### config.mk
export PLATFORM = asap7
export DESIGN_NAME = mem_port_arbiter
export DESIGN_NICKNAME = d
export VERILOG_FILES = /design/src/rtl/mem_port_arbiter_pkg.sv /design/src/rtl/mem_arb_pick.sv /design/src/rtl/mem_port_arbiter.sv
export SDC_FILE = /design/constraint.sdc
export NUM_CORES = 1
export LEC_CHECK = 0
export ABC_AREA = 1
export BUFFER_PORTS_ARGS = -buffer_cell BUFx2_ASAP7_75t_R
export CAP_MARGIN = 0
export CORE_MARGIN = 1.2
export CORE_UTILIZATION = 35
export CORNER = TC
export CTS_CLUSTER_DIAMETER = 5
export DETAILED_ROUTE_END_ITERATION = 8
export SKIP_LAST_GASP = 1
export SLEW_MARGIN = 10
export SYNTH_ARGS = -nofsm -noshare
export SYNTH_HDL_FRONTEND = slang
export SYNTH_HIERARCHICAL = 1
export SYNTH_MINIMUM_KEEP_SIZE = 0
export SYNTH_SLANG_ARGS = --single-unit
### constraint.sdc
# times in ps, capacitances in fF
create_clock -name clk -period 360 [get_ports clk]
set_clock_uncertainty 20 [all_clocks]
set_input_delay 18 -clock clk [delete_from_list [all_inputs] [get_ports clk]]
set_output_delay 18 -clock clk [all_outputs]
set_load 0.5 [all_outputs]
### src/rtl/mem_port_arbiter_pkg.sv
// Shared types and constants for the single-port memory arbiter.
// CAPACITY default matches the attached mem instance.
package mem_port_arbiter_pkg;

  localparam int unsigned ADDR_W   = 32;
  localparam int unsigned DATA_W   = 32;
  localparam int unsigned STREAK_W = 4;

  localparam logic [ADDR_W-1:0] DEFAULT_CAPACITY = 32'h0000_ffff;

  typedef enum logic [1:0] {
    IDLE   = 2'd0,
    ACCESS = 2'd1,
    RESP   = 2'd2
  } state_e;

  typedef enum logic {
    OWN_IF = 1'b0,
    OWN_DM = 1'b1
  } owner_e;

  // One accepted transaction, latched at grant time.
  typedef struct packed {
    owner_e              owner;
    logic                we;
    logic                err;
    logic [ADDR_W-1:0]   addr;
    logic [DATA_W-1:0]   wdata;
  } txn_t;

  // Misaligned or beyond the last valid address.
  function automatic logic addr_err(input logic [ADDR_W-1:0] addr,
                                    input logic [ADDR_W-1:0] cap);
    return (addr[1:0] != 2'b00) || (addr > cap);
  endfunction

endpackage

### src/rtl/mem_arb_pick.sv
// Combinational grant selection: DM priority, IF forced once the DM streak
// reaches its cap while IF is waiting.
module mem_arb_pick
  import mem_port_arbiter_pkg::*;
#(
  parameter int unsigned MAX_DM_STREAK = 4
) (
  input  logic                if_req_i,
  input  logic                dm_req_i,
  input  logic                grant_window_i,
  input  logic [STREAK_W-1:0] dm_streak_i,
  output logic                if_gnt_c_o,
  output logic                dm_gnt_c_o
);

  logic if_forced;

  assign if_forced  = if_req_i && (dm_streak_i >= STREAK_W'(MAX_DM_STREAK));
  assign dm_gnt_c_o = grant_window_i && dm_req_i && !if_forced;
  assign if_gnt_c_o = grant_window_i && if_req_i && (!dm_req_i || if_forced);

endmodule

### src/rtl/mem_port_arbiter.sv
// Shares one single-ported mem between instruction fetch and data memory.
// IDLE/RESP accept, ACCESS drives mem for one cycle, RESP returns the result.
module mem_port_arbiter
  import mem_port_arbiter_pkg::*;
#(
  parameter logic [ADDR_W-1:0] CAPACITY      = DEFAULT_CAPACITY,
  parameter int unsigned       MAX_DM_STREAK = 4
) (
  input  logic              clk,
  input  logic              rst_n,
  input  logic              if_req,
  input  logic [ADDR_W-1:0] if_addr,
  output logic              if_gnt,
  output logic              if_rvalid,
  output logic [DATA_W-1:0] if_rdata,
  output logic              if_err,
  input  logic              dm_req,
  input  logic              dm_we,
  input  logic [ADDR_W-1:0] dm_addr,
  input  logic [DATA_W-1:0] dm_wdata,
  output logic              dm_gnt,
  output logic              dm_rvalid,
  output logic [DATA_W-1:0] dm_rdata,
  output logic              dm_err,
  output logic [ADDR_W-1:0] mem_address,
  output logic [DATA_W-1:0] mem_memIn,
  output logic              mem_read,
  output logic              mem_write,
  input  logic [DATA_W-1:0] mem_memOut,
  output logic              busy
);

  state_e              state_q, state_d;
  logic [STREAK_W-1:0] streak_q, streak_d;
  txn_t                txn_q, txn_d, new_txn;
  logic                mem_rd_q, mem_rd_d;
  logic                mem_wr_q, mem_wr_d;
  logic                busy_q, busy_d;
  logic                if_rvalid_q, if_rvalid_d;
  logic [DATA_W-1:0]   if_rdata_q, if_rdata_d;
  logic                if_err_q, if_err_d;
  logic                dm_rvalid_q, dm_rvalid_d;
  logic [DATA_W-1:0]   dm_rdata_q, dm_rdata_d;
  logic                dm_err_q, dm_err_d;
  logic                grant_window;
  logic                accept;
  logic [DATA_W-1:0]   rdata_cap;

  assign grant_window = (state_q == IDLE) || (state_q == RESP);
  assign accept       = if_gnt || dm_gnt;

  mem_arb_pick #(
    .MAX_DM_STREAK (MAX_DM_STREAK)
  ) u_pick (
    .if_req_i       (if_req),
    .dm_req_i       (dm_req),
    .grant_window_i (grant_window),
    .dm_streak_i    (streak_q),
    .if_gnt_c_o     (if_gnt),
    .dm_gnt_c_o     (dm_gnt)
  );

  // Transaction that would be latched if a grant is taken this cycle.
  always_comb begin
    new_txn = '0;
    if (dm_gnt) begin
      new_txn.owner = OWN_DM;
      new_txn.we    = dm_we;
      new_txn.addr  = dm_addr;
      new_txn.wdata = dm_wdata;
      new_txn.err   = addr_err(dm_addr, CAPACITY);
    end else if (if_gnt) begin
      new_txn.owner = OWN_IF;
      new_txn.addr  = if_addr;
      new_txn.err   = addr_err(if_addr, CAPACITY);
    end
  end

  assign rdata_cap = (!txn_q.we && !txn_q.err) ? mem_memOut : '0;

  // Next-state, streak and response logic.
  always_comb begin
    state_d     = state_q;
    streak_d    = streak_q;
    txn_d       = txn_q;
    mem_rd_d    = 1'b0;
    mem_wr_d    = 1'b0;
    busy_d      = 1'b0;
    if_rvalid_d = 1'b0;
    if_rdata_d  = '0;
    if_err_d    = 1'b0;
    dm_rvalid_d = 1'b0;
    dm_rdata_d  = '0;
    dm_err_d    = 1'b0;

    case (state_q)
      IDLE, RESP: begin
        if (accept) begin
          state_d  = ACCESS;
          txn_d    = new_txn;
          mem_rd_d = !new_txn.we && !new_txn.err;
          mem_wr_d = new_txn.we && !new_txn.err;
          busy_d   = 1'b1;
          if (dm_gnt) begin
            if (!if_req) begin
              streak_d = '0;
            end else if (streak_q < STREAK_W'(MAX_DM_STREAK)) begin
              streak_d = streak_q + STREAK_W'(1);
            end
          end else begin
            streak_d = '0;
          end
        end else begin
          state_d = IDLE;
        end
      end
      ACCESS: begin
        state_d = RESP;
        if (txn_q.owner == OWN_DM) begin
          dm_rvalid_d = 1'b1;
          dm_rdata_d  = rdata_cap;
          dm_err_d    = txn_q.err;
        end else begin
          if_rvalid_d = 1'b1;
          if_rdata_d  = rdata_cap;
          if_err_d    = txn_q.err;
        end
      end
      default: state_d = IDLE;
    endcase
  end

  always_ff @(posedge clk) begin
    if (!rst_n) begin
      state_q     <= IDLE;
      streak_q    <= '0;
      txn_q       <= '0;
      mem_rd_q    <= 1'b0;
      mem_wr_q    <= 1'b0;
      busy_q      <= 1'b0;
      if_rvalid_q <= 1'b0;
      if_rdata_q  <= '0;
      if_err_q    <= 1'b0;
      dm_rvalid_q <= 1'b0;
      dm_rdata_q  <= '0;
      dm_err_q    <= 1'b0;
    end else begin
      state_q     <= state_d;
      streak_q    <= streak_d;
      txn_q       <= txn_d;
      mem_rd_q    <= mem_rd_d;
      mem_wr_q    <= mem_wr_d;
      busy_q      <= busy_d;
      if_rvalid_q <= if_rvalid_d;
      if_rdata_q  <= if_rdata_d;
      if_err_q    <= if_err_d;
      dm_rvalid_q <= dm_rvalid_d;
      dm_rdata_q  <= dm_rdata_d;
      dm_err_q    <= dm_err_d;
    end
  end

  assign mem_address = txn_q.addr;
  assign mem_memIn   = txn_q.wdata;
  assign mem_read    = mem_rd_q;
  // Reset arriving during ACCESS must kill the store at that same edge.
  assign mem_write   = mem_wr_q && rst_n;
  assign busy        = busy_q;
  assign if_rvalid   = if_rvalid_q;
  assign if_rdata    = if_rdata_q;
  assign if_err      = if_err_q;
  assign dm_rvalid   = dm_rvalid_q;
  assign dm_rdata    = dm_rdata_q;
  assign dm_err      = dm_err_q;

endmodule

==> results of run 1 <==
[layout make-up]
class                   count  area (µm²)
fillers                  1268         115
repair buffers            752        55.3
flip-flops and latches    144        42.0
multi-input cells         328        38.6
inverters                 157        6.93
clock buffers              21        4.56
well taps                 120        3.50
clock inverters            11        1.71
[flip-flops by register name, summed over array words and instances, names as in the netlist]
register     cells
dm_rdata        32
if_rdata        32
mem_address     32
mem_memIn       32
streak_q         4
txn_q            3
state_q          2
busy             1
dm_err           1
dm_rvalid        1
if_err           1
if_rvalid        1
mem_read         1
mem_wr_q         1
[layer usage]
metal / vias up / track usage, % / routed length [µm] / share of wire (%)
M7: - / 0 / 4 / 0.15
M4: 133 / 5.00 / 324 / 12
M2: 4333 / 16.3 / 950 / 36
M6: 2 / 0 / 0 / 0
M5: 2 / 3.32 / 125 / 4.7
M3: 522 / 14.4 / 1230 / 47
M1: 3540 / - / - / -
[metrics by stage]
step                cells  hold slack [ps]  cell area [µm²]  utilization, %
floorplan             732            0.572             96.5               -
global placement     1028             19.4              112            41.7
detailed placement   1028             20.0              112            41.7
CTS                  1276            -51.7              134            49.9
global route         1533            -1.75              153            57.0
finish               1533           -0.625              153            57.0
[repair_timing]
action / CTS / global route
setup buffers: 0 / 1
endpoints found under the setup margin: 0 / 5
hold buffers: 216 / 256
hold endpoints to repair: 142 / 73
gates resized for setup: 0 / 5
[path summary, 6_finish.rpt]
kind	end	slack (ps)	cells after the start
min	mem_wr_q	-0.6	7
max	mem_memIn[4]	12	11
min reg2reg	streak_q[1]	32	1
max reg2reg	mem_memIn[4]	12	11
[cells by family after synthesis]
kind of cell,count (synthesis),synth area share [%]
AOI/OAI and AO/OA,111,12.8
and+or+nand+nor,217,27.1
DFF,144,43.5
buffers and inverters,260,16.6
[power by group]
| group | internal (W) | switching, W | total (W) |
|---|---|---|---|
| Combinational | 0.000160 | 0.000117 | 0.000277 |
| Clock | 0.000288 | 0.000223 | 0.000511 |
| Sequential | 0.000507 | 0.00000758 | 0.000514 |
| Total | 0.000955 | 0.000348 | 0.00130 |
[worst max-delay path, delay by kind of cell, from the launching register on]
kind / cells / cell delay (ps)
AO/OA/AOI/OAI: 3 / 84
buffers and inverters: 5 / 106
flip-flops: 1 / 57
AND/OR/NAND/NOR: 3 / 61
[layout by cell type, fill, tap and decap left out]
cell type	synthesis	layout
AND2x2	66	65
AND3x1	34	34
NOR3x1	2	2
INVx2	4	4
AO32x1	1	1
AND3x4	58	58
AND4x1	1	1
BUFx10	0	17
NAND3x1	1	1
AND2x4	2	3
BUFx3	2	6
NOR2x2	1	1
AO21x1	28	28
INVx6	0	4
INVx8	0	2
NAND2x1	17	17
INVx5	0	2
INVx1	153	153
CKINVDCx6p67	0	1
BUFx6f	4	5
NOR2x1	33	33
OR3x1	1	1
DFFHQNx1	144	144
OAI21x1	6	6
OA21x2	26	26
INVx3	0	1
AO22x1	45	45
BUFx4	0	1
CKINVDCx5p33	0	1
AND3x2	1	1
BUFx4f	2	1
BUFx24	0	2
AO21x2	1	1
AOI21x1	4	4
BUFx2	89	741
==> flow_metrics.py, run 1 <==
metrics = {
    "critical_path": {
        "critPathRequiredTime_ps": 410,
        "startpoint": "streak_q[2]",
        "crit_slowest_cell": "DFFHQNx1",
        "end_kind": "flop",
        "start_kind": "flop",
        "crit_path_frequent_cell": "BUFx2",
        "cp_max_fo": 23,
        "worst-setup-path-type": "reg -> reg",
        "cp_cell_sequence": "INVx1 -> NOR2x1 -> OAI21x1 -> NOR2x2 -> INVx2 -> AO21x2 -> BUFx6f -> AO22x1 -> BUFx2 -> AND2x2 -> BUFx2",
        "reg2reg_from": "streak_q[2]",
        "crit_arrival_ps": 398,
        "slowest_delay_ps": 57,
    },
    "synth": {
        "async_flop_share_pct": 0,
        "synth_ff_type": "DFFHQNx1",
        "yosysTopAreaCell": "DFFHQNx1",
        "yosysSeqAreaShare_pct": 43.5,
        "synth_top_area_share_pct": 43.5,
        "synth_cell_types": 27,
        "yosysMostFrequentCell": "INVx1",
        "syn_avg_cell_area_um2": 0.132,
        "syn_area_um2": 96.5,
        "synth_cells": 732,
        "syn-num-nets": 865,
        "yosys_register_bits": 144,
        "synth_area_leaders": "DFFHQNx1, AND3x4, INVx1",
        "ys_warn_count": 33,
        "synth_common_cells": "INVx1, DFFHQNx1, BUFx2",
    },
    "clock_network": {
        "cts-root-buf": "BUFx4",
        "cts_buffers": 17,
        "clockBufferDepth": 2,
        "clock_latency_ps": 83,
        "htreeDepth": 4,
        "clk_pin_slew_ps": 17,
        "clkSinkCount": 144,
        "cts_tree": "done",
    },
    "die": {
        "start_util_pct": 36.1,
        "rows": 60,
        "fp.dieW_um": 19.0,
        "num_io_pins": 270,
        "die-height_um": 19.0,
        "die-area_um2": 361,
        "core_um2": 268,
    },
    "sta": {
        "finalSetupTns_ps": 0,
        "whs_ps": -0.625,
        "max_freq_ghz": 2.88,
        "finalMaxSlewViolations": 0,
        "tightest_slew_ps": 150,
        "setup_ws_ps": 12.3,
        "slew_headroom_pct": 53.1,
        "post-route-min-period_ps": 348,
        "setup_viol": 0,
        "period_share_pct": 96.6,
        "finalHoldViolCount": 1,
    },
    "routing": {
        "drcViolationCount": 0,
        "vias": 8532,
        "routed_wl_um": 2630,
        "viasPerCell": 5.57,
        "first_pass_iters": 3,
        "drtAntennaViolNets": 0,
        "post_drt_wl_per_cell_um": 1.72,
        "drtIter0Drc": 83,
    },
    "hold_path": {
        "min_path_type": "in -> reg",
        "min_from": "dm_addr[30]",
    },
    "power_and_ir_drop": {
        "powerDensity_nw_per_um2": 8540,
        "p_leak_nw": 151,
        "irDropWorstVdd_v": 0.00391,
        "p_total_w": 0.00130,
    },
    "final_layout": {
        "antennaDiodeCount": 0,
        "drive_above_1_share_pct": 66.7,
        "syn_to_final_growth_pct": 58.1,
        "nets": 1533,
    },
    "place": {
        "port_buffers": 269,
        "dpl.hpwl_um": 1620,
        "place_ws_ps": 32.6,
        "gp_congestion": 0.543,
    },
    "global_route": {
        "grt_overflow": 0,
        "grt_start_max_net_pins": 65,
        "grt_pass1_vias": 7204,
        "grt_pass1_wl_um": 3610,
        "grtUsageTotal_pct": 7.87,
    },
    "status": {
        "status": "complete, but fails checks",
        "violations": "negative hold slack",
    },
    "job": {
        "maxCapViolCount": 0,
    },
}
Power figures use the tool's default switching activity.
==> run 2, diff against run 1 <==
--- a/config.mk
+++ b/config.mk
@@ -9,10 +9,11 @@
 export BUFFER_PORTS_ARGS = -buffer_cell BUFx2_ASAP7_75t_R
 export CAP_MARGIN = 0
 export CORE_MARGIN = 1.2
-export CORE_UTILIZATION = 35
+export CORE_UTILIZATION = 51
 export CORNER = TC
 export CTS_CLUSTER_DIAMETER = 5
 export DETAILED_ROUTE_END_ITERATION = 8
+export PLACE_DENSITY = 0.82
 export SKIP_LAST_GASP = 1
 export SLEW_MARGIN = 10
 export SYNTH_ARGS = -nofsm -noshare
==> run 2 against run 1 <==
Wire length grew 19%. Core utilization grew 25 points. Combinational power grew 1%. Maximum frequency shrank 2.7%. Critical path depth shrank 1. Sequential power is essentially flat. The run still ends with negative hold slack unresolved. Cell count shrank 2.3%. Power shrank 0.56%. Die area shrank 28%.
==> flow_metrics.py, run 2 (synthesis gave the netlist of run 1 again) <==
metrics = {
    "global_route": {
        "grt_pass1_vias": 7387,
        "grtUsageTotal_pct": 11.3,
        "grt_overflow": 0,
        "grt_pass1_wl_um": 3750,
        "grt_start_max_net_pins": 70,
    },
    "critical_path": {
        "end_kind": "flop",
        "crit_arrival_ps": 408,
        "worst-setup-path-type": "reg -> reg",
        "cp_max_fo": 21,
        "critPathRequiredTime_ps": 411,
        "start_kind": "flop",
    },
    "sta": {
        "whs_ps": -5.02,
        "max_freq_ghz": 2.80,
        "finalMaxSlewViolations": 0,
        "period_share_pct": 99.3,
        "tightest_slew_ps": 168,
        "setup_viol": 0,
        "post-route-min-period_ps": 357,
        "setup_ws_ps": 2.68,
        "slew_headroom_pct": 47.5,
        "finalHoldViolCount": 1,
    },
    "clock_network": {
        "htreeDepth": 4,
        "cts-root-buf": "BUFx4",
        "postCtsResizedCells": 0,
        "clkSinkCount": 144,
        "clock_latency_ps": 84,
        "clockBufferDepth": 2,
        "cts_setup_buffers": 0,
        "cts_tree": "done",
        "clk_pin_slew_ps": 17,
        "cts_buffers": 17,
    },
    "final_layout": {
        "multi_input_area_um2": 38.6,
        "fillers": 612,
        "drive_above_1_share_pct": 66.4,
        "nets": 1518,
        "syn_to_final_growth_pct": 56.4,
        "antennaDiodeCount": 0,
        "final_cell_mix": "BUFx2, INVx1, DFFHQNx1",
        "ff_latch_area_um2": 42.0,
        "post-route-util_pct": 81.5,
        "layout_commonest_cell": "BUFx2",
    },
    "routing": {
        "drcViolationCount": 0,
        "drtAntennaViolNets": 0,
        "vias": 9106,
        "first_pass_iters": 4,
        "viasPerCell": 6.08,
        "drtIter0Drc": 133,
        "post_drt_wl_per_cell_um": 2.09,
        "routed_wl_um": 3130,
    },
    "power_and_ir_drop": {
        "p_leak_nw": 150,
        "switchingPower_w": 0.000355,
        "p_clk_share_pct": 38.5,
        "switching_share_pct": 27.4,
        "seq_power_share_pct": 39.8,
        "powerDensity_nw_per_um2": 8580,
        "intPower_w": 0.000941,
        "pwr-share-comb_pct": 21.7,
        "irDropWorstVdd_v": 0.00417,
    },
    "die": {
        "num_io_pins": 270,
        "die-height_um": 16.2,
        "start_util_pct": 52.1,
        "fp.dieW_um": 16.2,
        "rows": 50,
        "core_um2": 185,
        "die-area_um2": 261,
    },
    "place": {
        "gp_congestion": 0.547,
        "port_buffers": 269,
        "dpl.hpwl_um": 1520,
        "place_ws_ps": 34.3,
    },
    "job": {
        "maxCapViolCount": 0,
    },
    "status": {
        "violations": "negative hold slack",
        "status": "complete, but fails checks",
    },
    "hold_path": {
        "min_path_type": "in -> reg",
    },
}
-- run 2: critical path: stages (launching register included) --
cell      delay [ps]
DFFHQNx1          58
INVx1             25
NOR2x1            18
OAI21x1           19
NOR2x2            25
INVx2             15
AO21x2            50
BUFx6f            39
AO22x1            30
BUFx2             20
AND2x2            20
-- run 2: layout make-up --
class | count | area share (%)
inverters | 157 | 4.59
clock buffers | 20 | 2.89
flip-flops and latches | 144 | 27.8
repair buffers | 737 | 35.9
well taps | 100 | 1.93
clock inverters | 12 | 1.30
multi-input cells | 328 | 25.5
-- run 2: stage by stage --
stage               std cells  power [W]  setup TNS (ps)  instance area, µm²  hold WS [ps]
finish                   1498    0.00130               0                 151         -5.02
global route             1498    0.00132           -22.6                 151         -7.09
CTS                      1248    0.00123               0                 133         -50.5
detailed placement       1007   0.000710               0                 111          19.8
global placement         1007   0.000708               0                 111          19.2
floorplan                 732   0.000667               0                96.5         0.572
-- run 2: path summary, 6_finish.rpt --
kind	startpoint	endpoint	slack [ps]	cells past startpoint
worst max register to register	streak_q[2]	mem_memIn[28]	3	10
worst max-delay path	streak_q[2]	mem_memIn[28]	3	10
worst min register to register	streak_q[1]	streak_q[1]	34	1
worst min-delay path	dm_addr[5]	mem_address[5]	-5	5
-- run 2: what timing repair did --
action,4_1_cts,5_1_grt
endpoints found under the hold margin,144,68
hold buffers,209,250
endpoints found under the setup margin,0,0
-- run 2: power groups by stage --
stage	clock network, W	registers (W)	logic, W
after global placement	0	0.000530	0.000178
after floorplan	0	0.000529	0.000138
after detailed placement	0	0.000530	0.000180
final	0.000499	0.000515	0.000281
after CTS	0.000499	0.000515	0.000215
after global routing	0.000515	0.000515	0.000292
-- run 2: per-layer routing --
layer	vias up	routed length, µm	track usage [%]
M1	3510	-	-
M2	4707	979	21.9
M3	730	1620	23.2
M4	159	392	6.40
M5	0	140	3.82
M6	0	0	0
M7	-	0	0
